This design was run with modified .lib files in place of the original ASAP7 PDK's. Gate delays, capacitances and power were changed (see the excerpt below), so these are not the results of the original ASAP7. The PDK's .lef, .gds and wire RC files are unchanged.

<file path="src/rtl/ag_seq_pkg.sv">
// Shared definitions for the multi-beat AG address sequencer:
// access-size encodings, FSM state type and the size decode helper.
package ag_seq_pkg;

    localparam logic [1:0] SZ_BYTE  = 2'b00;
    localparam logic [1:0] SZ_WORD  = 2'b01;
    localparam logic [1:0] SZ_DWORD = 2'b10;
    localparam logic [1:0] SZ_QWORD = 2'b11;

    typedef enum logic [1:0] {
        ST_IDLE,
        ST_EMIT,
        ST_SPLIT2,
        ST_DRAIN
    } ag_state_e;

    function automatic logic [3:0] size_bytes(input logic [1:0] sz);
        logic [3:0] n;
        unique case (sz)
            SZ_BYTE:  n = 4'd1;
            SZ_WORD:  n = 4'd2;
            SZ_DWORD: n = 4'd4;
            SZ_QWORD: n = 4'd8;
        endcase
        return n;
    endfunction

endpackage

</file>
<file path="src/rtl/ag_beat_calc.sv">
// Per-element address math: linear address, line-split detection with the
// two beat halves, and the inclusive segment-limit check.
module ag_beat_calc
    import ag_seq_pkg::*;
#(
    parameter int ADDR_W     = 32,
    parameter int LINE_BYTES = 16
) (
    input  logic [ADDR_W-1:0] off,
    input  logic [ADDR_W-1:0] base,
    input  logic [ADDR_W-1:0] limit,
    input  logic [1:0]        size,
    output logic [ADDR_W-1:0] lin,
    output logic              split,
    output logic [3:0]        first_bytes,
    output logic [ADDR_W-1:0] sec_addr,
    output logic [3:0]        sec_bytes,
    output logic              fault
);

    localparam int LB_W = $clog2(LINE_BYTES);

    logic [3:0]        sz;
    logic [LB_W:0]     r_ext;
    logic [LB_W:0]     room;
    logic [ADDR_W:0]   end_off;

    assign sz    = size_bytes(size);
    assign lin   = base + off;
    assign r_ext = {1'b0, lin[LB_W-1:0]};
    assign room  = (LB_W+1)'(LINE_BYTES) - r_ext;

    // r + size stays below 2*LINE_BYTES because LINE_BYTES >= 8, so LB_W+1 bits suffice
    assign split       = (r_ext + (LB_W+1)'(sz)) > (LB_W+1)'(LINE_BYTES);
    assign first_bytes = split ? 4'(room) : sz;
    assign sec_addr    = lin + ADDR_W'(room);
    assign sec_bytes   = sz - first_bytes;

    // Last byte of the element, one extra bit to catch wrap past 2^ADDR_W
    assign end_off = {1'b0, off} + (ADDR_W+1)'(sz) - (ADDR_W+1)'(1);
    assign fault   = end_off[ADDR_W] | (end_off[ADDR_W-1:0] > limit);

endmodule

</file>
<file path="src/rtl/address_generation_seq.sv">
// Multi-beat AG sequencer: walks one descriptor element by element, splits
// line-crossing elements into two beats and aborts on a segment-limit fault.
module address_generation_seq
    import ag_seq_pkg::*;
#(
    parameter int ADDR_W     = 32,
    parameter int MAX_ELEMS  = 8,
    parameter int LINE_BYTES = 16,
    parameter int CNT_W      = $clog2(MAX_ELEMS+1)
) (
    input  logic              CLK,
    input  logic              RST,
    input  logic              FLUSH,
    input  logic              IN_V,
    output logic              IN_READY,
    input  logic [ADDR_W-1:0] IN_OFFSET,
    input  logic [ADDR_W-1:0] IN_SEG_BASE,
    input  logic [ADDR_W-1:0] IN_SEG_LIMIT,
    input  logic [1:0]        IN_DATA_SIZE,
    input  logic              IN_DIR,
    input  logic [CNT_W-1:0]  IN_COUNT,
    output logic              OUT_V,
    input  logic              OUT_READY,
    output logic [ADDR_W-1:0] OUT_ADDR,
    output logic [3:0]        OUT_BYTES,
    output logic [CNT_W-1:0]  OUT_IDX,
    output logic              OUT_HALF,
    output logic              OUT_LAST,
    output logic              OUT_EXC,
    output logic              BUSY
);

    ag_state_e         state;
    logic [ADDR_W-1:0] off_r, base_r, limit_r, sec_addr_r;
    logic [1:0]        size_r;
    logic              dir_r;
    logic [CNT_W-1:0]  count_r, idx_r;
    logic              split_r, last_elem_r;
    logic [3:0]        sec_bytes_r;

    logic              out_v_r, out_half_r, out_last_r, out_exc_r;
    logic [ADDR_W-1:0] out_addr_r;
    logic [3:0]        out_bytes_r;
    logic [CNT_W-1:0]  out_idx_r;

    logic              idle, xfer, load_next;
    logic [ADDR_W-1:0] step, c_off, c_base, c_limit;
    logic [1:0]        c_size;
    logic [CNT_W-1:0]  nxt_idx, c_count;
    logic              nxt_last;

    logic [ADDR_W-1:0] c_lin, c_sec_addr;
    logic              c_split, c_fault;
    logic [3:0]        c_first, c_sec_bytes;

    assign idle     = (state == ST_IDLE);
    assign xfer     = out_v_r & OUT_READY;
    assign IN_READY = idle & ~RST & ~FLUSH;
    assign BUSY     = ~idle;

    // In IDLE the calculator sees the incoming descriptor so element 0 is
    // ready one cycle after accept; otherwise it sees the next element.
    assign step    = ADDR_W'(size_bytes(size_r));
    assign c_off   = idle ? IN_OFFSET    : (dir_r ? off_r - step : off_r + step);
    assign c_base  = idle ? IN_SEG_BASE  : base_r;
    assign c_limit = idle ? IN_SEG_LIMIT : limit_r;
    assign c_size  = idle ? IN_DATA_SIZE : size_r;
    assign c_count = idle ? IN_COUNT     : count_r;
    assign nxt_idx = idle ? '0 : idx_r + CNT_W'(1);
    assign nxt_last = (nxt_idx == c_count - CNT_W'(1));

    ag_beat_calc #(
        .ADDR_W     (ADDR_W),
        .LINE_BYTES (LINE_BYTES)
    ) u_calc (
        .off         (c_off),
        .base        (c_base),
        .limit       (c_limit),
        .size        (c_size),
        .lin         (c_lin),
        .split       (c_split),
        .first_bytes (c_first),
        .sec_addr    (c_sec_addr),
        .sec_bytes   (c_sec_bytes),
        .fault       (c_fault)
    );

    always_comb begin
        load_next = 1'b0;
        unique case (state)
            ST_IDLE:   load_next = IN_V && (IN_COUNT != '0);
            ST_EMIT:   load_next = xfer && !split_r && !out_last_r;
            ST_SPLIT2: load_next = xfer && !out_last_r;
            default:   load_next = 1'b0;
        endcase
    end

    always_ff @(posedge CLK) begin
        if (RST) begin
            state       <= ST_IDLE;
            off_r       <= '0;
            base_r      <= '0;
            limit_r     <= '0;
            size_r      <= '0;
            dir_r       <= 1'b0;
            count_r     <= '0;
            idx_r       <= '0;
            split_r     <= 1'b0;
            last_elem_r <= 1'b0;
            sec_addr_r  <= '0;
            sec_bytes_r <= '0;
            out_v_r     <= 1'b0;
            out_addr_r  <= '0;
            out_bytes_r <= '0;
            out_idx_r   <= '0;
            out_half_r  <= 1'b0;
            out_last_r  <= 1'b0;
            out_exc_r   <= 1'b0;
        end else if (FLUSH) begin
            state      <= ST_IDLE;
            out_v_r    <= 1'b0;
            out_half_r <= 1'b0;
            out_last_r <= 1'b0;
            out_exc_r  <= 1'b0;
        end else begin
            if (idle && IN_V) begin
                base_r  <= IN_SEG_BASE;
                limit_r <= IN_SEG_LIMIT;
                size_r  <= IN_DATA_SIZE;
                dir_r   <= IN_DIR;
                count_r <= IN_COUNT;
            end
            if (load_next) begin
                off_r      <= c_off;
                idx_r      <= nxt_idx;
                out_v_r    <= 1'b1;
                out_addr_r <= c_lin;
                out_idx_r  <= nxt_idx;
                out_half_r <= 1'b0;
                if (c_fault) begin
                    out_exc_r   <= 1'b1;
                    out_last_r  <= 1'b1;
                    out_bytes_r <= '0;
                    state       <= ST_DRAIN;
                end else begin
                    out_exc_r   <= 1'b0;
                    out_bytes_r <= c_first;
                    out_last_r  <= nxt_last & ~c_split;
                    split_r     <= c_split;
                    last_elem_r <= nxt_last;
                    sec_addr_r  <= c_sec_addr;
                    sec_bytes_r <= c_sec_bytes;
                    state       <= ST_EMIT;
                end
            end else if (xfer) begin
                if (state == ST_EMIT && split_r) begin
                    state       <= ST_SPLIT2;
                    out_addr_r  <= sec_addr_r;
                    out_bytes_r <= sec_bytes_r;
                    out_half_r  <= 1'b1;
                    out_last_r  <= last_elem_r;
                end else begin
                    // only reached on a LAST or exception beat
                    state      <= ST_IDLE;
                    out_v_r    <= 1'b0;
                    out_half_r <= 1'b0;
                    out_last_r <= 1'b0;
                    out_exc_r  <= 1'b0;
                end
            end
        end
    end

    assign OUT_V     = out_v_r;
    assign OUT_ADDR  = out_addr_r;
    assign OUT_BYTES = out_bytes_r;
    assign OUT_IDX   = out_idx_r;
    assign OUT_HALF  = out_half_r;
    assign OUT_LAST  = out_last_r;
    assign OUT_EXC   = out_exc_r;

endmodule

</file>
<file path="config.mk">
export PLATFORM = asap7
export DESIGN_NAME = address_generation_seq
export DESIGN_NICKNAME = d
export VERILOG_FILES = /design/src/rtl/ag_seq_pkg.sv /design/src/rtl/ag_beat_calc.sv /design/src/rtl/address_generation_seq.sv
export SDC_FILE = /design/constraint.sdc
export NUM_CORES = 1
export LEC_CHECK = 0
export ABC_AREA = 0
export BC_NLDM_LIB_FILES = /design/modified/asap7sc7p5t_AO_RVT_FF_nldm_211120.lib /design/modified/asap7sc7p5t_INVBUF_RVT_FF_nldm_220122.lib /design/modified/asap7sc7p5t_OA_RVT_FF_nldm_211120.lib /design/modified/asap7sc7p5t_SIMPLE_RVT_FF_nldm_211120.lib /design/modified/asap7sc7p5t_SEQ_RVT_FF_nldm_220123.lib
export BUFFER_PORTS_ARGS = -buffer_cell BUFx2_ASAP7_75t_R
export CAP_MARGIN = 5
export CORE_ASPECT_RATIO = 1.75
export CORE_MARGIN = 0.75
export CORE_UTILIZATION = 40
export CORNER = BC
export CTS_CLUSTER_SIZE = 28
export DETAILED_ROUTE_END_ITERATION = 10
export PLACE_DENSITY = 0.56
export SLEW_MARGIN = 0
export SYNTH_ARGS = -nofsm -noshare
export SYNTH_HDL_FRONTEND = slang
export SYNTH_SLANG_ARGS = --single-unit
</file>
<file path="constraint.sdc">
# times in ps, capacitances in fF
create_clock -name CLK -period 1950 [get_ports CLK]
set_input_delay 292.5 -clock CLK [delete_from_list [all_inputs] [get_ports CLK]]
set_output_delay 292.5 -clock CLK [all_outputs]
set_load 2 [all_outputs]
</file>
<file path="asap7_excerpts/config.mk">
# Some lines of asap7/config.mk
# The design's config.mk overrides what is set with ?=.
export DONT_USE_CELLS          = *x1p*_ASAP7* *xp*_ASAP7*
export DONT_USE_CELLS          += SDF* ICG*
export MIN_ROUTING_LAYER       ?= M2
export MIN_CLK_ROUTING_LAYER   ?= M4
export MAX_ROUTING_LAYER       ?= M7
</file>
<file path="asap7_excerpts/tech.lef">
# Some lines of asap7/lef/asap7_tech_1x_201209.lef
LAYER M1
  TYPE ROUTING ;
  DIRECTION VERTICAL ;
  PITCH 0.036 ;
  WIDTH 0.018 ;
END M1
LAYER M2
  TYPE ROUTING ;
  DIRECTION HORIZONTAL ;
  WIDTH 0.018 ;
  PITCH 0.045 0.036 ;
END M2
LAYER M3
  TYPE ROUTING ;
  DIRECTION VERTICAL ;
  PITCH 0.036 ;
  WIDTH 0.018 ;
END M3
LAYER M4
  TYPE ROUTING ;
  DIRECTION HORIZONTAL ;
  PITCH 0.048 ;
  WIDTH 0.024 ;
END M4
LAYER M5
  TYPE ROUTING ;
  DIRECTION VERTICAL ;
  PITCH 0.048 ;
  WIDTH 0.024 ;
END M5
LAYER M6
  TYPE ROUTING ;
  DIRECTION HORIZONTAL ;
  PITCH 0.064 ;
  WIDTH 0.032 ;
END M6
LAYER M7
  TYPE ROUTING ;
  DIRECTION VERTICAL ;
  PITCH 0.064 ;
  WIDTH 0.032 ;
  TYPE ROUTING ;
  DIRECTION VERTICAL ;
END M7
# Some lines of asap7/lef/asap7sc7p5t_28_R_1x_220121a.lef
SITE asap7sc7p5t
  CLASS CORE ;
  SIZE 0.054 BY 0.270 ;
END asap7sc7p5t
</file>
<file path="asap7_excerpts/setRC.tcl">
# Some lines of asap7/setRC.tcl
# Resistance in kohm and capacitance in fF, per um of wire. Final timing uses extracted values instead.
set_layer_rc -layer M2 -resistance 4.62311E-02 -capacitance 1.84542E-01
set_layer_rc -layer M3 -resistance 3.63251E-02 -capacitance 1.53955E-01
set_layer_rc -layer M4 -resistance 2.03083E-02 -capacitance 1.89434E-01
set_layer_rc -layer M5 -resistance 1.93005E-02 -capacitance 1.71593E-01
set_layer_rc -layer M6 -resistance 1.18619E-02 -capacitance 1.76146E-01
set_layer_rc -layer M7 -resistance 1.25311E-02 -capacitance 1.47030E-01
set_wire_rc -signal -resistance 3.23151E-02 -capacitance 1.73323E-01
set_wire_rc -clock -resistance 5.13971E-02 -capacitance 1.44549E-01
</file>
<file path="asap7_excerpts/modified/cells.lib">
/* modified .lib: these are not the original PDK's values */
/* Excerpt of the modified library that the flow read. Cells: for some kinds of gate, the type with
   the most instances after synthesis of the first run. Some cells of the worst setup path after
   synthesis of the first run are included. Some of that path's arcs have their delay table, with
   only the index points near the path's slews and loads. Where several tables fit an arc's edges,
   the slowest sets its delay; tables that set no delay on this path are left out. Further tables
   are examples, with their first few index points only. Units and nominal conditions, the same in
   each file, are given once. Everything else is left out. */
/* /design/modified/asap7sc7p5t_AO_RVT_FF_nldm_211120.lib (modified) */
library (asap7sc7p5t_AO_RVT_FF_nldm_211120) {
  delay_model : table_lookup;
  capacitive_load_unit (1,ff);
  leakage_power_unit : "1pW";
  time_unit : "1ps";
  voltage_unit : "1V";
  nom_voltage : 0.77;
  lu_table_template (delay_template_7x7_x1) {
    variable_1 : input_net_transition;
    variable_2 : total_output_net_capacitance;
  }
  cell (AO21x1_ASAP7_75t_R) {
    area : 0.08748;
    leakage_power () {
      value : 84.4756;
    }
    pin (Y) {
      direction : output;
      function : "(A1 * A2) + (B)";
      timing () {
        related_pin : "A1";
        timing_sense : positive_unate;
        timing_type : combinational;
        cell_rise (delay_template_7x7_x1) {
          index_1 ("5, 10, 20");
          index_2 ("0.72, 1.44, 2.88");
          values ( \
            "16.7355, 19.8228, 25.3527", \
            "17.9271, 21.0195, 26.542", \
            "19.9001, 23.049, 28.6303" \
          );
        }
      }
    }
    pin (A1) {
      direction : input;
      capacitance : 0.694409;
    }
    pin (A2) {
      direction : input;
      capacitance : 0.710274;
    }
    pin (B) {
      direction : input;
      capacitance : 0.710599;
    }
  }
}
/* /design/modified/asap7sc7p5t_INVBUF_RVT_FF_nldm_220122.lib (modified) */
library (asap7sc7p5t_INVBUF_RVT_FF_nldm_211120) {
  lu_table_template (delay_template_7x7_x1) {
    variable_1 : input_net_transition;
    variable_2 : total_output_net_capacitance;
  }
  cell (BUFx2_ASAP7_75t_R) {
    area : 0.0729;
    leakage_power () {
      value : 88.7182;
    }
    pin (Y) {
      direction : output;
      function : "A";
      timing () {
        related_pin : "A";
        timing_sense : positive_unate;
        timing_type : combinational;
        cell_rise (delay_template_7x7_x1) {
          index_1 ("10, 20, 40, 80");
          index_2 ("5.76, 11.52");
          values ( \
            "27.229, 37.3928", \
            "30.7764, 40.9387", \
            "35.7508, 46.0101", \
            "42.3185, 52.5018" \
          );
        }
      }
    }
    pin (A) {
      direction : input;
      capacitance : 0.640517;
    }
  }
  cell (INVx1_ASAP7_75t_R) {
    area : 0.04374;
    leakage_power () {
      value : 23.8098;
    }
    pin (Y) {
      direction : output;
      function : "!A";
    }
    pin (A) {
      direction : input;
      capacitance : 0.615344;
    }
  }
  cell (INVx2_ASAP7_75t_R) {
    area : 0.05832;
    pin (Y) {
      direction : output;
      function : "!A";
      timing () {
        related_pin : "A";
        timing_sense : negative_unate;
        timing_type : combinational;
        cell_rise (delay_template_7x7_x1) {
          index_1 ("10, 20, 40, 80");
          index_2 ("1.44, 2.88, 5.76");
          values ( \
            "11.425, 15.5233, 22.4413", \
            "15.0313, 20.4985, 28.8268", \
            "19.98, 27.211, 38.5114", \
            "26.8314, 36.6988, 51.7482" \
          );
        }
      }
    }
    pin (A) {
      direction : input;
      capacitance : 1.1884;
    }
  }
}
/* /design/modified/asap7sc7p5t_OA_RVT_FF_nldm_211120.lib (modified) */
library (asap7sc7p5t_OA_RVT_FF_nldm_211120) {
  lu_table_template (delay_template_7x7_x1) {
    variable_1 : input_net_transition;
    variable_2 : total_output_net_capacitance;
  }
  cell (OA211x2_ASAP7_75t_R) {
    area : 0.11664;
    leakage_power () {
      value : 53.8363;
    }
    pin (Y) {
      direction : output;
      function : "(A1 * B * C) + (A2 * B * C)";
      timing () {
        related_pin : "A2";
        timing_sense : positive_unate;
        timing_type : combinational;
        cell_fall (delay_template_7x7_x1) {
          index_1 ("10, 20, 40");
          index_2 ("1.44, 2.88");
          values ( \
            "33.2161, 37.1445", \
            "37.5295, 41.4584", \
            "45.4793, 49.3759" \
          );
        }
      }
    }
    pin (A1) {
      direction : input;
      capacitance : 0.671046;
    }
    pin (A2) {
      direction : input;
      capacitance : 0.70732;
    }
    pin (B) {
      direction : input;
      capacitance : 0.541901;
    }
    pin (C) {
      direction : input;
      capacitance : 0.554604;
    }
  }
}
/* /design/modified/asap7sc7p5t_SIMPLE_RVT_FF_nldm_211120.lib (modified) */
library (asap7sc7p5t_SIMPLE_RVT_FF_nldm_250407) {
  lu_table_template (delay_template_7x7) {
    variable_1 : input_net_transition;
    variable_2 : total_output_net_capacitance;
  }
  power_lut_template (power_template_7x7) {
    variable_1 : input_transition_time;
    variable_2 : total_output_net_capacitance;
  }
  cell (AND2x2_ASAP7_75t_R) {
    area : 0.08748;
    cell_leakage_power : 59.4032;
    leakage_power () {
      value : 59.4032;
    }
    pin (Y) {
      direction : output;
      function : "(A * B)";
    }
    pin (A) {
      direction : input;
      capacitance : 0.610769;
    }
    pin (B) {
      direction : input;
      capacitance : 0.623172;
    }
  }
  cell (AND5x2_ASAP7_75t_R) {
    area : 0.2916;
    pin (Y) {
      direction : output;
      function : "(A * B * C * D * E)";
      timing () {
        related_pin : "C";
        timing_sense : positive_unate;
        timing_type : combinational;
        cell_rise (delay_template_7x7) {
          index_1 ("10, 20, 40, 80");
          index_2 ("5.76, 11.52, 23.04");
          values ( \
            "64.9059, 81.5009, 111.102", \
            "67.9922, 84.5958, 114.203", \
            "73.1705, 89.9452, 119.616", \
            "80.3817, 97.475, 127.645" \
          );
        }
      }
    }
    pin (A) {
      direction : input;
      capacitance : 1.17356;
    }
    pin (B) {
      direction : input;
      capacitance : 1.12169;
    }
    pin (C) {
      direction : input;
      capacitance : 1.15602;
    }
    pin (D) {
      direction : input;
      capacitance : 1.12006;
    }
    pin (E) {
      direction : input;
      capacitance : 1.1074;
    }
  }
  cell (MAJx2_ASAP7_75t_R) {
    area : 0.13122;
    cell_leakage_power : 128.412;
    leakage_power () {
      value : 128.412;
    }
    pin (Y) {
      direction : output;
      function : "(A * B) + (A * C) + (B * C)";
      timing () {
        related_pin : "A";
        timing_sense : positive_unate;
        timing_type : combinational;
        cell_rise (delay_template_7x7) {
          index_1 ("5, 10, 20");
          index_2 ("1.44, 2.88, 5.76");
          values ( \
            "21.6021, 24.9442, 30.6616", \
            "23.4795, 26.8165, 32.52", \
            "27.1935, 30.5205, 36.2107" \
          );
        }
      }
    }
    pin (A) {
      direction : input;
      capacitance : 0.726098;
    }
    pin (B) {
      direction : input;
      capacitance : 1.37577;
    }
    pin (C) {
      direction : input;
      capacitance : 1.18477;
    }
  }
  cell (NAND2x1_ASAP7_75t_R) {
    area : 0.08748;
    cell_leakage_power : 51.116;
    leakage_power () {
      value : 51.116;
    }
    pin (Y) {
      direction : output;
      function : "(!A) + (!B)";
      internal_power () {
        related_pin : "B";
        rise_power (power_template_7x7) {
          index_1 ("5, 10, 20");
          index_2 ("0.72, 1.44, 2.88");
          values ( \
            "0.178704, 0.195382, 0.210641", \
            "0.162989, 0.177458, 0.194288", \
            "0.157433, 0.166089, 0.177702" \
          );
        }
      }
    }
    pin (A) {
      direction : input;
      capacitance : 1.0574;
    }
    pin (B) {
      direction : input;
      capacitance : 1.05894;
    }
  }
  cell (NAND3x2_ASAP7_75t_R) {
    area : 0.2916;
    pin (Y) {
      direction : output;
      function : "(!A) + (!B) + (!C)";
      timing () {
        related_pin : "B";
        timing_sense : negative_unate;
        timing_type : combinational;
        cell_rise (delay_template_7x7) {
          index_1 ("10, 20, 40, 80");
          index_2 ("2.88, 5.76");
          values ( \
            "21.2529, 27.8444", \
            "26.6417, 33.2793", \
            "35.1835, 43.4623", \
            "47.7438, 58.559" \
          );
        }
      }
    }
    pin (A) {
      direction : input;
      capacitance : 2.83328;
    }
    pin (B) {
      direction : input;
      capacitance : 2.76452;
    }
    pin (C) {
      direction : input;
      capacitance : 2.56495;
    }
  }
  cell (NOR2x1_ASAP7_75t_R) {
    area : 0.08748;
    cell_leakage_power : 27.9825;
    leakage_power () {
      value : 27.9825;
    }
    pin (Y) {
      direction : output;
      function : "(!A * !B)";
      timing () {
        related_pin : "A";
        timing_sense : negative_unate;
        timing_type : combinational;
        cell_rise (delay_template_7x7) {
          index_1 ("5, 10, 20");
          index_2 ("0.72, 1.44");
          values ( \
            "9.12969, 11.6715", \
            "10.7696, 13.3926", \
            "12.8823, 16.0096" \
          );
        }
      }
    }
    pin (A) {
      direction : input;
      capacitance : 0.904235;
    }
    pin (B) {
      direction : input;
      capacitance : 0.916478;
    }
  }
  cell (OR3x1_ASAP7_75t_R) {
    area : 0.08748;
    cell_leakage_power : 61.8857;
    leakage_power () {
      value : 61.8857;
    }
    pin (Y) {
      direction : output;
      function : "(A) + (B) + (C)";
      timing () {
        related_pin : "A";
        timing_sense : positive_unate;
        timing_type : combinational;
        cell_rise (delay_template_7x7) {
          index_1 ("5, 10");
          index_2 ("0.72, 1.44, 2.88");
          values ( \
            "18.0738, 21.8396, 28.8981", \
            "20.6199, 24.3905, 31.4625" \
          );
        }
      }
    }
    pin (A) {
      direction : input;
      capacitance : 0.647158;
    }
    pin (B) {
      direction : input;
      capacitance : 0.607055;
    }
    pin (C) {
      direction : input;
      capacitance : 0.639805;
    }
  }
  cell (XNOR2x2_ASAP7_75t_R) {
    area : 0.16038;
    cell_leakage_power : 117.317;
    leakage_power () {
      value : 117.317;
    }
    pin (Y) {
      direction : output;
      function : "(A * B) + (!A * !B)";
      timing () {
        related_pin : "B";
        timing_sense : negative_unate;
        timing_type : combinational;
        when : "!A";
        cell_fall (delay_template_7x7) {
          index_1 ("10, 20");
          index_2 ("1.44, 2.88");
          values ( \
            "39.6706, 43.6585", \
            "42.6124, 46.6024" \
          );
        }
      }
      internal_power () {
        related_pin : "B";
        rise_power (power_template_7x7) {
          index_1 ("5, 10");
          index_2 ("1.44, 2.88");
          values ( \
            "1.03782, 1.0542", \
            "1.02791, 1.0433" \
          );
        }
      }
    }
    pin (A) {
      direction : input;
      capacitance : 1.00648;
    }
    pin (B) {
      direction : input;
      capacitance : 0.943336;
    }
  }
}
/* /design/modified/asap7sc7p5t_SEQ_RVT_FF_nldm_220123.lib (modified) */
library (asap7sc7p5t_SEQ_RVT_FF_nldm_220123) {
  lu_table_template (delay_template_7x7) {
    variable_1 : input_net_transition;
    variable_2 : total_output_net_capacitance;
  }
  power_lut_template (passive_power_template_7x1) {
    variable_1 : input_transition_time;
  }
  cell (DFFHQNx1_ASAP7_75t_R) {
    area : 0.2916;
    leakage_power () {
      value : 120.558;
    }
    pin (QN) {
      direction : output;
      function : "IQN";
      timing () {
        related_pin : "CLK";
        timing_sense : non_unate;
        timing_type : rising_edge;
        cell_fall (delay_template_7x7) {
          index_1 ("5, 10");
          index_2 ("1.44, 2.88");
          values ( \
            "36.8627, 42.8125", \
            "38.4366, 44.3879" \
          );
        }
      }
    }
    pin (CLK) {
      direction : input;
      capacitance : 0.657733;
      internal_power () {
        when : "(!D * !QN)";
        fall_power (passive_power_template_7x1) {
          index_1 ("5, 10, 20");
          values ( \
            "0.642345, 0.63716, 0.632546" \
          );
        }
      }
    }
    pin (D) {
      direction : input;
      capacitance : 0.782901;
    }
    ff (IQN,IQNN) {
      clocked_on : "CLK";
      next_state : "!D";
    }
  }
}
</file>
# results with the modified .lib
# Word level (Yosys, flattened, before mapping)
# Index checks and enable logic that the tools add are counted.
# W data, S select, Z words.
word_totals:
  regBits: 187
classes:
  add_sub_neg: 11
  n_eq_ne: 10
  bitwise_logic: 10
  order_cmp: 2
  n_mux: 32
  reduce_logical: 21
op_table:
  columns: ["op", "n"]
  rows:
  - ["$mux W32", 7]
  - ["$add A32 B4 Y33", 1]
  - ["$sub A33 B1 Y33 const B", 1]
  - ["$add A32 B32 Y32", 1]
  - ["$add A32 B4 Y32", 1]
  - ["$add A32 B5 Y32", 1]
  - ["$gt A32 B32 Y1", 1]
  - ["$pmux W4 S4", 2]
  - ["$sub A32 B4 Y32", 1]
  - ["$mux W4", 7]
  - ["$eq A2 B2 Y1 const B", 5]
  - ["$mux W1", 10]
  - ["$mux W2", 5]
  - ["$eq A2 B1 Y1 const B", 3]
  - ["$logic_and A1 B1 Y1", 6]
  - ["$logic_not A2 Y1", 3]
  - ["$reduce_and A2 Y1", 3]
  - ["$reduce_and A3 Y1", 2]
  - ["$add A4 B4 Y5", 1]
  - ["$gt A5 B5 Y1 const B", 1]
  - ["$not A1 Y1", 5]
  - ["$sub A5 B4 Y5 const A", 1]
  - ["$add A4 B1 Y4 const B", 1]
  - ["$and A1 B1 Y1", 4]
  - ["other kinds (11)", 13]

# Logic depth before layout (Yosys ltp)
# Gate-level depths: netlist of the first run.
logic_depth:
  ltp_word: 12
  ltp_mapped: 38
  depth_no_buf: 25

# Modules after synthesis
# Synthesis of the first run repeated with hierarchy kept, for this count alone.
hier_totals:
  cells_unflattened: 2127
  area_unflattened_um2: 259.247
modules_own_cells:
  columns: ["module", "cells_per_inst", "area_each_um2", "instances", "seq_area_each_um2"]
  rows:
  - ["address_generation_seq", 1351, 170.848, 1, 54.529]
  - ["ag_beat_calc", 776, 88.399, 1, 0.000]

# Worst setup path after synthesis of the first run
# No wires, ideal clock.
synth_timing:
  path_type: "register to register"
  startpoint: "register state[0]"
  endpoint: "register sec_addr_r[30]"
  setup_ps: 12.0
  slack_ps: 370.3
  required_time_ps: 1938.0
  stages_incl_launch_ff: 39
  t_arrival_ps: 1567.6
  cell_sequence: "DFFHQNx1 AND2x2 INVx2 BUFx8 BUFx2 BUFx4f BUFx2 BUFx2 BUFx2 BUFx2 BUFx2 BUFx2 BUFx2 BUFx2 BUFx2 BUFx2 BUFx2 NAND2x1 [... 3 more ...] FAx1 INVx1 MAJx2 AO221x1 MAJx2 AO221x1 NAND3x2 AND2x4 AND5x2 AND5x2 AND3x4 AND4x2 AND5x2 AND4x2 AND3x4 AND2x2 XNOR2x2 OA211x2"
synth_via:
  elab_chain_cells: 10
  elab_cells_between_ends: 22
  cone_classes: "add/sub: 5; order compare: 1; eq/ne: 5; mux: 6; bitwise: 2; reduce/logical: 3"
synth_lines:
  columns: ["item", "line", "source"]
  rows:
  - ["start, declared", "address_generation_seq.sv:33", "ag_state_e state;"]
  - ["start signal, assigned", "address_generation_seq.sv:100", "state <= ST_IDLE;"]
  - ["start signal, assigned", "address_generation_seq.sv:120", "state <= ST_IDLE;"]
  - ["start signal, assigned", "address_generation_seq.sv:144", "state <= ST_DRAIN;"]
  - ["$logic_not A2 Y1", "address_generation_seq.sv:56, address_generation_seq.sv:90", null]
  - ["$mux W2", "address_generation_seq.sv:67", "assign c_size = idle ? IN_DATA_SIZE : size_r;"]
  - ["$eq A2 B2 Y1 (tied with other cells)", "ag_seq_pkg.sv:19", "unique case (sz)"]
  - ["$pmux W4 S4", "ag_seq_pkg.sv:19", null]
  - ["$add A32 B4 Y33", "ag_beat_calc.sv:40", "assign end_off = {1'b0, off} + (ADDR_W+1)'(sz) - (ADDR_W+1)'(1);"]
  - ["$sub A33 B1 Y33", "ag_beat_calc.sv:40", null]
  - ["$gt A32 B32 Y1", "ag_beat_calc.sv:41", "assign fault = end_off[ADDR_W] | (end_off[ADDR_W-1:0] > limit);"]
  - ["$or A1 B1 Y1", "ag_beat_calc.sv:41", null]
  - ["$not A1 Y1 (no line)", null, null]
  - ["$reduce_and A3 Y1 (no line)", null, null]
  - ["end signal, assigned", "address_generation_seq.sv:151", "sec_addr_r <= c_sec_addr;"]
  - ["end, declared", "address_generation_seq.sv:34", "logic [ADDR_W-1:0] off_r, base_r, limit_r, sec_addr_r;"]
# Parallel ways exist; a longest one is shown, timed or not.
# A chain may end at the register's enable or synchronous reset.

# Final worst setup path of the first run
layout_timing:
  startpoint: "register state[0]"
  endpoint: "register sec_addr_r[12]"
# The elaborated chain is that of the path after synthesis.

# The excerpt's cells in the synthesized netlist of the first run
synth_cell_usage:
  columns: ["cell_type", "n", "area_um2"]
  rows:
  - ["NAND2x1", 258, 22.570]
  - ["OA211x2", 187, 21.812]
  - ["DFFHQNx1", 182, 53.071]
  - ["XNOR2x2", 158, 25.340]
  - ["AO21x1", 150, 13.122]
  - ["BUFx2", 142, 10.352]
  - ["INVx1", 136, 5.949]
  - ["NOR2x1", 113, 9.885]
  - ["AND2x2", 95, 8.311]
  - ["OR3x1", 79, 6.911]
  - ["MAJx2", 27, 3.543]
  - ["AND5x2", 3, 0.875]
  - ["INVx2", 3, 0.175]
  - ["NAND3x2", 1, 0.292]
  - ["other types (48)", 802, 102.031]
  - ["all cells", 2336, 284.237]

# Slew, load and delay along the worst setup path after synthesis of the first run
# No wires, ideal clock.
synth_launch:
  path_type: "register to register"
  launch_clk_at_ps: 0.0
synth_arcs:
  columns: ["cell_type", "arc", "edges", "input_slew_ps", "load_cap_fF", "cell_delay_ps"]
  rows:
  - ["DFFHQNx1", "CLK -> QN", "rise -> fall", 0.0, 2.53, 39.8]
  - ["AND2x2", "B -> Y", "fall -> fall", 23.6, 6.39, 48.5]
  - ["INVx2", "A -> Y", "fall -> rise", 35.1, 4.92, 33.1]
  - ["BUFx8", "A -> Y", "rise -> rise", 41.1, 7.26, 36.5]
  - ["BUFx2", "A -> Y", "rise -> rise", 16.0, 8.59, 34.3]
  - ["BUFx4f", "A -> Y", "rise -> rise", 37.2, 9.52, 32.3]
  - ["BUFx2", "A -> Y", "rise -> rise", 23.6, 6.94, 33.8]
  - ["BUFx2", "A -> Y", "rise -> rise", 31.0, 7.65, 36.9]
  - ["BUFx2", "A -> Y", "rise -> rise", 34.0, 9.72, 41.3]
  - ["BUFx2", "A -> Y", "rise -> rise", 41.9, 9.92, 43.5]
  - ["BUFx2", "A -> Y", "rise -> rise", 42.8, 8.46, 41.0]
  - ["BUFx2", "A -> Y", "rise -> rise", 37.4, 8.81, 40.5]
  - ["[... 15 more ...]", null, null, null, null, null]
  - ["NAND3x2", "B -> Y", "fall -> rise", 29.3, 4.22, 34.0]
  - ["AND2x4", "A -> Y", "rise -> rise", 46.4, 3.92, 37.9]
  - ["AND5x2", "C -> Y", "rise -> rise", 19.3, 3.82, 62.2]
  - ["AND5x2", "C -> Y", "rise -> rise", 35.2, 3.35, 64.9]
  - ["AND3x4", "B -> Y", "rise -> rise", 33.2, 4.15, 49.3]
  - ["AND4x2", "B -> Y", "rise -> rise", 23.4, 4.81, 65.0]
  - ["AND5x2", "E -> Y", "rise -> rise", 41.2, 3.46, 66.1]
  - ["AND4x2", "A -> Y", "rise -> rise", 33.6, 4.16, 67.0]
  - ["AND3x4", "B -> Y", "rise -> rise", 37.9, 3.38, 49.3]
  - ["AND2x2", "B -> Y", "rise -> rise", 21.4, 0.94, 33.0]
  - ["XNOR2x2", "B -> Y", "rise -> fall", 13.4, 0.71, 38.6]
  - ["OA211x2", "A2 -> Y", "fall -> fall", 10.5, 0.78, 31.6]
synth_capture:
  t_arrival_ps: 1567.6
  required_time_ps: 1938.0
  slack_ps: 370.3

# results with the modified .lib
==> flow_results.org, run 1 <==
** Status
- The run finished with clean final reports.

** Clocking
- Number of sinks handled by clock tree synthesis :: 182
- Hold repair after CTS inserted 0 buffers.
- Setup Fix Bufs, Post-CTS :: 0
- TritonCTS buffer count :: 17
- # resized after CTS :: 0
- Library cell used as clock root buffer :: BUFx8
- Clock tree from TritonCTS :: built
- Worst-Skew Late Latency :: 98 ps
- The longest clock path from root to sink contains 2 buffers.
- After clock tree synthesis, the clock-pin slew on the worst setup and hold paths is 17 ps.
- The H-tree was split into 4 levels.

** Logic synthesis
- Seq cells post-synth :: 182
- After synthesis, the netlist uses 62 different library cells.
- Fraction of registers with async set/reset :: 0%
- The number of nets handed over by synthesis was 2452.
- Synthesis handed over a netlist of 2336 instances.
- For this run, the number of Yosys warnings is 1.
- Summing the sequential cell areas from Yosys gives 18.67% of the chip area.
- Summing every instance area after synthesis gives 284.2 sq um.
- Top_reg_cell synth :: DFFHQNx1
- Per-instance average area after synthesis :: 0.1217 sq um

** Critical path
- In this run the worst path has a maximum fanout of 84.
- CP Launch Point :: state[0]$_SDFFE_PP0P_
- Reg2reg start :: state[0]$_SDFFE_PP0P_
- Cell type of the slowest stage on the worst timing path :: OA211x2
- Traced cell by cell, the critical path runs through AND2x4 > INVx8 > BUFx3 > OA211x2 > AO222x2 > AOI211x1 > AND2x2 > AND3x1 > AOI21x1 > AOI211x1 > NOR2x1 > XNOR2x2 > XNOR2x2 > OR3x1 > OR4x1 > OR4x1 > OR3x1 > AO21x2 > BUFx3 > OR3x1 > AOI21x1.
- Counting stages on the worst path, the most repeated cell is OR3x1.
- Delay of the slowest cell on the worst path :: 93 ps
- For the worst setup path, the data required time is 2023 ps.
- Endpoint kind of the worst setup timing path :: flop
- The worst setup path is of the reg -> reg kind.
- STA puts the critical path data arrival time at 1409 ps.
- Launching element type of the critical path :: flop

** Timing
- The final number of hold-violating endpoints came to 0.
- Clock skew on the completed layout was measured at 21.66 ps.
- Tightest Pin Transition :: 258.1 ps
- Accumulated negative setup slack :: 0 ps
- Post-layout worst setup margin :: 613.8 ps
- Final worst path period share :: 68.52%
- Static timing analysis puts the maximum clock frequency at 748.4 MHz.
- Setup violations remaining at the end of the flow were counted as 0.
- RSZ-0062 raised after global routing :: no
- Number of pins exceeding their max-slew limit in the final report :: 0
- Measured against its own limit, the worst slew margin works out to 19.35%.
- Subtracting the final worst setup slack from the clock period gives 1336 ps.

** Floorplanning
- Overall die width :: 21.65 microns
- Core box area :: 707.0 sq um
- The die covers 795.9 sq um.
- 154 I/O pins were placed.
- Number of rows created at floorplan :: 130
- The die is 36.76 microns tall.
- Starting utilization of the core area :: 40.20%

** Route
- DRC Markers :: 0
- Total Wirelength :: 7.511 mm
- Once detail routing completed, the nets flagged for antenna violations numbered 0.
- For this block, the initial DRC count from the detailed router was 569.
- The first detailed-routing pass ran for 4 iterations.
- The detailed router placed 22282 vias in this run.
- Mean routed wirelength per cell :: 2.853 microns
- Detailed-route vias per instance :: 8.463

** Global routing
- Overflow left after global routing :: 0
- Global-route wire length before repair :: 11.05 mm
- The number of global-route vias before repair was 19934.
- GRT Overall Usage :: 11.17%
- Pin count of the biggest net entering global routing :: 85

** Placed design
- Including well taps, the total number of placed cells is 2601.
- Gpl congestion :: 0.5890
- Port buffer count :: 153
- OpenSTA, run right after detailed placement, puts the worst setup slack at 612.6 ps.
- Detailed placement finished with a half-perimeter wire length of 5.832 mm.

** Hold path
- Hold Crit Class :: reg -> reg
- Start point of the worst hold path :: OUT_ADDR[4]$_SDFFE_PP0P_

** Final layout
- Ratio of cells with drive above 1 in the final layout :: 41.51%
- Area Growth Syn to Fin :: 5.479%
- At the end of the flow, the number of nets in the layout was 2476.
- Multi-input gate area :: 211.5 sq um
- # diodes :: 0
- The finished layout holds 2633 standard cells, fillers aside.
- Register area :: 53.09 sq um
- Number of filler cells placed in the layout :: 3615

** Power and ir drop
- Leak pwr :: 151.0 nW
- IR analysis of the VDD net gives a maximum drop of 734.4 uV.
- Power spread over the standard cell area amounts to 2748 nW/um^2.

** Run
- The tool flagged a number of max-cap violations equal to 0.
[per-layer routing]
layer	track usage (%)	routed length, microns	part of all wire (%)	up-vias
M1	-	-	-	8481
M3	25.28	4099	55	1051
M5	2.793	201	2.7	0
M7	0	0	0	-
M4	1.907	504	6.7	147
M6	0	0	0	0
M2	23.63	2706	36	12603
[cells in the final DEF (no fill, tap or decap), types with 94 or more instances in the layout]
cell and instances:
NOR2x1 113, XNOR2x2 158, AND2x2 94, OA21x2 111
INVx1 135, DFFHQNx1 181, BUFx2 153, NAND2x1 258
AO21x1 149, OA211x2 187
[critical path: cells and delay by family, from the launching register on]
family / cells / cell delay (ps)
AOI/OAI and AO/OA: 7 / 344
buffers and inverters: 3 / 217
DFF: 1 / 85
xor gates and xnor gates: 2 / 87
and+or+nand+nor: 9 / 497
[synthesized netlist by cell type (8+ instances only)]
library cell | instances | area share [%]
OR4x1 | 44 | 1.6
AO21x1 | 150 | 4.6
OAI22x1 | 11 | 0.56
XOR2x2 | 51 | 2.9
AND3x1 | 82 | 2.5
OR5x1 | 13 | 0.53
AOI211x1 | 45 | 2.8
MAJx2 | 27 | 1.2
NAND3x1 | 10 | 0.56
BUFx6f | 10 | 0.51
OAI21x1 | 30 | 1.2
AO221x1 | 30 | 1.5
NOR2x1 | 113 | 3.5
AOI21x1 | 60 | 2.5
OA211x2 | 187 | 7.7
OR3x1 | 79 | 2.4
AOI221x1 | 9 | 0.65
AO32x1 | 17 | 0.70
OA21x2 | 111 | 4.0
AND5x1 | 14 | 0.57
OA31x2 | 14 | 1.1
AO31x2 | 9 | 0.74
AO211x2 | 21 | 1.7
NAND2x1 | 258 | 7.9
XNOR2x2 | 158 | 8.9
DFFHQNx1 | 182 | 19
NOR3x1 | 13 | 0.73
AOI22x1 | 9 | 0.46
AO22x1 | 18 | 0.83
AND4x1 | 59 | 2.1
INVx1 | 136 | 2.1
AND2x2 | 95 | 2.9
BUFx2 | 142 | 3.6
OR2x2 | 56 | 1.7
FAx1 | 8 | 0.57
[per-stage QoR]
stage	util, %	hold WS (ps)	power [mW]	instance area, sq um
2_1_floorplan	-	46.04	0.6216	284.2
6_report	42.41	48.41	0.8238	299.8
4_1_cts	42.41	48.43	0.8250	299.8
3_3_place_gp	41.20	47.58	0.6768	291.3
5_1_grt	42.41	49.88	0.8535	299.8
3_5_place_dp	41.20	47.98	0.6808	291.3
[where the power goes]
group          switching, mW  leakage, nW  internal, mW
Combinational          0.295          120         0.218
Clock                 0.0800         6.95        0.0649
Sequential            0.0196         23.7         0.146
[kinds of logic after synthesis]
logic type	count (synthesis)	synth area share, %
AOI/OAI and AO/OA	742	32.16
xor gates and xnor gates	211	11.92
adders and majority gates	35	1.821
buffers and inverters	306	6.971
DFF	182	18.67
and+or+nand+nor	860	28.46
[registers in the layout, summed over array words and instances (netlist names)]
name / count
OUT_ADDR: 32
base_r: 32
limit_r: 32
off_r: 32
sec_addr_r: 28
OUT_BYTES: 4
OUT_IDX: 4
count_r: 4
sec_bytes_r: 3
size_r: 2
state: 2
OUT_EXC: 1
OUT_HALF: 1
OUT_LAST: 1
OUT_V: 1
dir_r: 1
last_elem_r: 1
split_r: 1
[worst paths after layout]
path	to	slack [ps]	depth (start not counted)
setup / recovery	sec_addr_r[12]$_SDFFE_PP0P_	614	21
hold / removal	OUT_ADDR[4]$_SDFFE_PP0P_	48	1
setup reg to reg	sec_addr_r[12]$_SDFFE_PP0P_	614	21
hold reg to reg	OUT_ADDR[4]$_SDFFE_PP0P_	48	1
[area by class of cell]
class | count | share of cell area [%]
Tap cell | 260 | 2.529
Sequential cell | 182 | 17.71
Timing Repair Buffer | 170 | 4.236
Multi-Input combinational cell | 1848 | 70.54
Clock buffer | 22 | 2.028
Clock inverter | 10 | 0.8121
Inverter | 141 | 2.145
Power figures use the tool's default switching activity.
==> run 2: changes to the inputs <==
==> constraint.sdc (replaced) <==
# times in ps, capacitances in fF
create_clock -name CLK -period 1260 [get_ports CLK]
set_input_delay 189 -clock CLK [delete_from_list [all_inputs] [get_ports CLK]]
set_output_delay 189 -clock CLK [all_outputs]
set_load 2 [all_outputs]
# results with the modified .lib
==> run 2 against run 1 <==
  * Via count increased by 0.31%
  * Sequential cell count unchanged
  * Setup slack got worse by 540 ps
  * First-iteration DRC count fell by 4.7%
  * Final cell count up 0.38%
  * Register-to-register slack worse by 540 ps
  * Sequential power is 54% higher
  * Fmax up 13%
  * Clock skew decreased by 5.5 ps
  * Critical path depth down 3
  * Worst hold slack got worse by 0.65 ps
  * Count of clock-buffer cells in the layout rose by 1
  * Critical endpoint is now sec_addr_r[19]$_SDFFE_PP0P_
==> flow_results.org, run 2 (synthesized netlist as in run 1, its figures left out) <==
** Status
- The flow ran to the end, and the final reports show no timing, DRC or antenna violations.

** Floorplanning
- Overall die width :: 21.65 microns (unchanged)
- Die footprint :: 795.9 sq um (unchanged)
- The number of placement rows is 130 (unchanged).
- Core box area :: 707.0 sq um (unchanged)
- The top-level I/O count was 154 (unchanged).
- DIE HEIGHT :: 36.76 microns (unchanged)
- The initial core utilization is 40.20% (unchanged).

** Power and ir drop
- The internal power of the cells came to 669.7 uW (+56%).
- Total power divided by cell area :: 4248 nW/um^2 (+55%)
- Clock Power Share :: 17.6% (about the same)
- The power share of the sequential group came to 19.9% (-0.2 points).
- Combinational cell fraction of total power :: 62.4% (about the same)
- The switching part of the total was 47.58% (-0.31 points).
- The worst ir drop on vdd was 1207 uV (+64%).
- The leakage power summed over all cells is 153.5 nW (+1.6%).
- Sw Pwr :: 608.1 uW (+54%)
- The final total power came to 1.278 mW (+55%).

** Timing
- The setup slack after layout was 72.46 ps (-541.4 ps).
- The maximum clock rate is 842.1 MHz (+13%).
- Hold slack final :: 47.76 ps (-0.6509 ps)
- Tightest Pin Transition :: 274.7 ps (+16.60 ps)
- The max-slew headroom at the worst pin was 14.16% (-5.2 points).
- RSZ-0062 raised after global routing :: no
- Final worst path period share :: 94.25% (+26 points)
- The final setup TNS came to 0 ps (unchanged).
- The number of endpoints failing setup at the final stage is 0 (unchanged).
- Minimum period implied by the final worst setup slack :: 1188 ps (-148.6 ps)
- The final number of max-transition violations is 0 (unchanged).
- Final setup skew :: 16.12 ps (-5.537 ps)
- Total count of hold-check failures in the final report :: 0 (unchanged)

** Final layout
- Compared with the post-synthesis result, the final layout area differs by 5.837%.
- The non-filler instance count after layout is 2643 (+0.38%).
- The number of diodes added for antenna fixing was 0 (unchanged).
- Leaving out fill and tap cells, the most frequent cell in the layout is NAND2x1.
- The post-route cell area came to 300.8 sq um (+0.34%).
- The count of nets after finishing is 2487 (+0.44%).
- Final core utilization :: 42.55% (+0.14 points)
- The top cell types in the final layout, fill and taps aside, are NAND2x1 (257), OA211x2 (187), DFFHQNx1 (181).
- Ratio of cells with drive above 1 in the final layout :: 41.88% (+0.37 points)
- The area of the multi-input gates came to 211.6 sq um (about the same).
- Number of filler cells placed in the layout :: 3573 (-1.2%)
- The sequential cell area was 53.09 sq um (unchanged).

** Clocking
- The number of buffers inserted to repair setup after CTS came to 0 (unchanged).
- Number of sinks handled by clock tree synthesis :: 182 (unchanged)
- The count of instances resized after the clock tree is built was 0 (unchanged).
- Clock tree from TritonCTS :: built
- The post-CTS clock slew at the launch and capture registers of the worst setup and hold paths is 17 ps (about the same).
- The number of H-tree levels was 4 (unchanged).
- Worst-Skew Late Latency :: 96 ps (-2 ps)
- The number of CTS-inserted buffers came to 17 (unchanged).
- The number of buffers inserted by hold repair at cts is 0 (unchanged).
- The tree is rooted in a BUFx8.
- The number of buffers on the longest clock path came to 2 (unchanged).

** Route
- The DRC violation count after routing is 0 (unchanged).
- The detailed-routing iteration count for the pre-antenna-repair pass is 4 (unchanged).
- The total routed wirelength came to 7.584 mm (+0.97%).
- Detailed-route vias per instance :: 8.456 (about the same)
- Mean routed wirelength per cell :: 2.869 microns (+0.59%)
- The via count came to 22350 (+0.31%).
- Count of routing violations after the opening detailed-route iteration :: 542 (-4.7%)
- The post-route antenna net violation count is 0 (unchanged).

** Placed design
- The setup slack at placement is 60.42 ps (-552.2 ps).
- The total cell area at the placement stage came to 292.5 sq um (+0.43%).
- The HPWL after detailed placement came to 5.895 mm (+1.1%).
- The count of placed standard cells including taps is 2610 (+0.35%).
- The final weighted congestion in routability-driven placement is 0.6087 (+3.3%).
- Port buffer count :: 153 (unchanged)

** Global routing
- The global-route wire length before repair is 11.17 mm (+1.1%).
- The final global-route overflow total is 0 (unchanged).
- Via count of the first global-routing pass :: 19984 (+0.25%)
- The maximum number of pins on one net before global-route repair is 78 (-8.2%).
- The global router's overall resource usage is 11.28% (+0.11 points).

** Critical path
- Worst Setup Path Type :: reg -> reg
- Arrival time at the worst endpoint :: 1260 ps (-149 ps)
- Largest fanout on the critical path :: 77 (-8.3%)
- Launching element type of the critical path :: flop
- The worst path required time came to 1332 ps (-691 ps).
- The worst setup path is captured at a flop.

** Run
- The number of max-capacitance violations reported was 0 (unchanged).

** Hold path
- The tightest min-delay check is of the reg -> reg type.
==> run 2: worst paths after layout <==
path | from | to | slack, ps | cells after the start
worst min-delay path | OUT_ADDR[17]$_SDFFE_PP0P_ | OUT_ADDR[17]$_SDFFE_PP0P_ | 48 | 1
worst min register to register | OUT_ADDR[17]$_SDFFE_PP0P_ | OUT_ADDR[17]$_SDFFE_PP0P_ | 48 | 1
worst max-delay path | state[1]$_SDFFE_PP0P_ | sec_addr_r[19]$_SDFFE_PP0P_ | 72 | 18
worst max register to register | state[1]$_SDFFE_PP0P_ | sec_addr_r[19]$_SDFFE_PP0P_ | 72 | 18
==> run 2: layout make-up <==
| type | instances | area share [%] |
|---|---|---|
| tap | 260 | 2.520 |
| sequential | 182 | 17.65 |
| timing repair buffer | 181 | 4.755 |
| clock buffer | 23 | 2.186 |
| inverter | 141 | 2.166 |
| multi-input combinational | 1848 | 70.35 |
| clock inverter | 8 | 0.3780 |
==> run 2: power by group through the flow <==
stage / Sequential [mW] / Clock [mW] / Combinational, mW
floorplan: 0.250 / 0 / 0.720
detailed placement: 0.261 / 0 / 0.793
finish: 0.255 / 0.225 / 0.798
global placement: 0.261 / 0 / 0.787
global route: 0.256 / 0.236 / 0.830
CTS: 0.255 / 0.230 / 0.795
==> run 2: worst max-delay path, cell delays in order, from the launching register on <==
cell and delay (ps):
DFFHQNx1 44, AND2x4 62, INVx13 40, BUFx6f 48, BUFx6f 62, OA211x2 105
AO221x1 84, OR3x1 76, OR4x1 55, AO32x1 35, AO21x1 25, XNOR2x2 36
XOR2x2 41, AND3x1 46, NAND2x1 19, OR3x1 56, NAND2x1 96, AND4x1 76
OA21x2 27
==> run 2: routing by layer <==
| metal | global-route usage, % | vias to the layer above | routed length, microns |
|---|---|---|---|
| M7 | 0 | - | 0 |
| M2 | 23.82 | 12604 | 2776 |
| M1 | - | 8502 | - |
| M6 | 0 | 0 | 0 |
| M5 | 2.862 | 0 | 221 |
| M4 | 1.912 | 147 | 476 |
| M3 | 25.54 | 1097 | 4110 |
==> run 3: changes to the inputs <==
--- a/config.mk
+++ b/config.mk
@@ -16,6 +16,7 @@
 export CTS_CLUSTER_SIZE = 28
 export DETAILED_ROUTE_END_ITERATION = 10
 export PLACE_DENSITY = 0.56
+export RECOVER_POWER = 100
 export SLEW_MARGIN = 0
 export SYNTH_ARGS = -nofsm -noshare
 export SYNTH_HDL_FRONTEND = slang
# results with the modified .lib
==> run 3 against run 2 <==
  * The flow now finishes with violations (slew limit)
  * Worst hold slack worse by 0.11 ps
  * Fmax down 1.2%
  * Critical path depth rose by 2
  * Core utilization hardly changed
  * Clock skew up 2.0 ps
  * Sequential power hardly changed
  * Sequential cell count did not move
  * Count of clock-buffer cells in the layout unchanged
  * First-iteration DRC count shrank 4.8%
  * Critical path type unchanged
  * Largest power group unchanged
  * Highest routed layer unchanged
==> flow_results.org, run 3 (synthesized netlist as in run 1, its figures left out) <==
** Status
- Run status :: finished, violations left
- Failing checks :: slew limit

** Floorplanning
- The initial core utilization was 40.20% (unchanged).
- The number of placement rows was 130 (unchanged).
- Overall die width :: 21.65 microns (unchanged)
- The area of the placeable core was 707.0 sq um (unchanged).
- Die footprint :: 795.9 sq um (unchanged)
- The die height was 36.76 microns (unchanged).
- The top-level I/O count came to 154 (unchanged).

** Global routing
- Via count of the first global-routing pass :: 19984 (unchanged)
- Global-route wire length before repair :: 11.17 mm (unchanged)
- GRT Overall Usage :: 11.28% (unchanged)
- The maximum number of pins on one net before global-route repair was 78 (unchanged).
- Overflow left after global routing :: 0 (unchanged)

** Final layout
- From synthesis to final layout, the design area changed by 5.714%.
- The number of diodes added for antenna fixing came to 0 (unchanged).
- Most used cells in the layout excluding fill and tap cells :: NAND2x1 (257), OA211x2 (187), DFFHQNx1 (181)
- Leaving out fill and tap cells, the most frequent cell in the layout is NAND2x1.
- Cell area after layout :: 300.5 sq um (-0.12%)
- The count of nets after finishing came to 2487 (unchanged).
- Ratio of cells with drive above 1 in the final layout :: 41.67% (-0.21 points)

** Clocking
- The post-CTS clock slew at the launch and capture registers of the worst setup and hold paths came to 17 ps (about the same).
- The number of buffers inserted to repair setup after CTS is 0 (unchanged).
- Clock tree from TritonCTS :: built
- Number of buffers on the longest clock path :: 2 (unchanged)
- Library cell used as clock root buffer :: BUFx8
- # resized after CTS :: 0 (unchanged)
- Post-CTS Hold Fix Bufs :: 0 (unchanged)
- The number of CTS-inserted buffers came to 17 (unchanged).
- Number of sinks handled by clock tree synthesis :: 182 (unchanged)
- Worst-Skew Late Latency :: 98 ps (+2 ps)
- The number of H-tree levels came to 4 (unchanged).

** Power and ir drop
- Total power :: 1.279 mW (about the same)
- The leakage power summed over all cells was 152.8 nW (-0.39%).
- The ratio of total power to cell area is 4255 nW/um^2 (+0.17%).
- Max rail drop VDD :: 1231 uV (+2.0%)

** Critical path
- Worst Setup Path Type :: reg -> reg
- Endpoint kind of the worst setup timing path :: flop
- The top fanout value on the critical path came to 45 (-42%).
- Arrival time at the worst endpoint :: 1274 ps (+14 ps)
- Crit path required time :: 1332 ps (about the same)
- Launching element type of the critical path :: flop

** Timing
- Final setup skew :: 18.17 ps (+2.048 ps)
- The shortest clock period the worst path allows after layout came to 1202 ps (+14.86 ps).
- Achievable Freq :: 831.7 MHz (-1.2%)
- The max-slew headroom at the worst pin is -35.41% (-50 points).
- Setup repair after global routing left no endpoint under its margin.
- The share of the clock period used by the worst path after layout is 95.43% (+1.2 points).
- The number of endpoints failing setup at the final stage was 0 (unchanged).
- The final number of hold-violating endpoints was 0 (unchanged).
- The slew at the pin closest to its max-slew limit was 433.3 ps (+158.6 ps).
- Number of pins exceeding their max-slew limit in the final report :: 38 (+38)

** Route
- Wire length on M3 :: 4.115 mm (+0.12%)
- The number of DRC markers in iteration 0 is 516 (-4.8%).
- Mean routed wirelength per cell :: 2.869 microns (unchanged)
- The per-cell via count in the routed design was 8.440 (-0.19%).
- Final ANT Viol Nets :: 0 (unchanged)
- M2 wire length :: 2.767 mm (-0.32%)
- Total Wirelength :: 7.584 mm (unchanged)
- Length of routed M4 wiring :: 481 microns (+1.1%)
- The via count came to 22308 (-0.19%).
- First-pass iteration count of the detailed router :: 4 (unchanged)
- The DRC violation count after routing came to 0 (unchanged).

** Placed design
- Port buffer count :: 153 (unchanged)
- Placement-stage cell area :: 292.5 sq um (unchanged)
- The final weighted congestion in routability-driven placement is 0.6087 (unchanged).
- Detail Placement HPWL :: 5.895 mm (unchanged)

** Hold path
- Hold Crit Class :: reg -> reg

** Run
- The number of max-capacitance violations reported came to 0 (unchanged).
[run 3: where the power goes]
group | internal (mW) | switching [mW] | total (mW)
Sequential | 0.226 | 0.0283 | 0.255
Clock | 0.106 | 0.119 | 0.225
Combinational | 0.339 | 0.460 | 0.799
Total | 0.671 | 0.607 | 1.28
[run 3: final timing paths]
| path | start | end | slack, ps | cells after the start |
|---|---|---|---|---|
| max | dir_r$_SDFFE_PP0P_ | sec_addr_r[19]$_SDFFE_PP0P_ | 58 | 20 |
| min | OUT_ADDR[10]$_SDFFE_PP0P_ | OUT_ADDR[10]$_SDFFE_PP0P_ | 48 | 1 |
| max reg2reg | dir_r$_SDFFE_PP0P_ | sec_addr_r[19]$_SDFFE_PP0P_ | 58 | 20 |
| min reg2reg | OUT_ADDR[10]$_SDFFE_PP0P_ | OUT_ADDR[10]$_SDFFE_PP0P_ | 48 | 1 |
[run 3: critical path, stage by stage, from the launching register on]
cell and delay [ps]:
DFFHQNx2 65, INVx1 26, BUFx2 70, OR3x2 109, AO222x2 53, AO211x2 37
AO21x1 39, AND4x1 34, AOI221x1 99, NOR2x1 63, AO32x1 64, AO21x1 30
OR3x1 51, OAI21x1 28, AND4x1 53, AND4x1 47, NAND2x1 17, OR3x1 56
NAND2x1 96, AND4x1 76, OA21x2 27
[run 3: final cells by class]
type / instances / area, sq um
multi-input combinational: 1848 / 211.5
clock buffer: 23 / 6.576
clock inverter: 8 / 1.137
timing repair buffer: 181 / 14.20
sequential: 182 / 53.09
fill: 3575 / 406.5
inverter: 141 / 6.430
tap: 260 / 7.582
[run 3: per-stage QoR]
stage	cells	hold WS [ps]	setup TNS, ps	worst slack (ps)	util, %
global route	2643	48.83	0	23.49	42.50
CTS	2641	48.03	0	89.69	42.47
finish	2643	47.65	0	57.60	42.50
floorplan	2336	46.04	-23.97	-14.19	-
detailed placement	2610	47.53	0	60.42	41.38
global placement	2610	47.65	0	65.60	41.38
[run 3: metal layers]
metal  vias to the layer above  GRT usage, %  part of all wire (%)
M1                        8502             -                     -
M2                       12545         23.82                    36
M3                        1110         25.54                    54
M4                         151         1.912                   6.3
M5                           0         2.862                   2.9
M6                           0             0                     0
M7                           -             0                     0
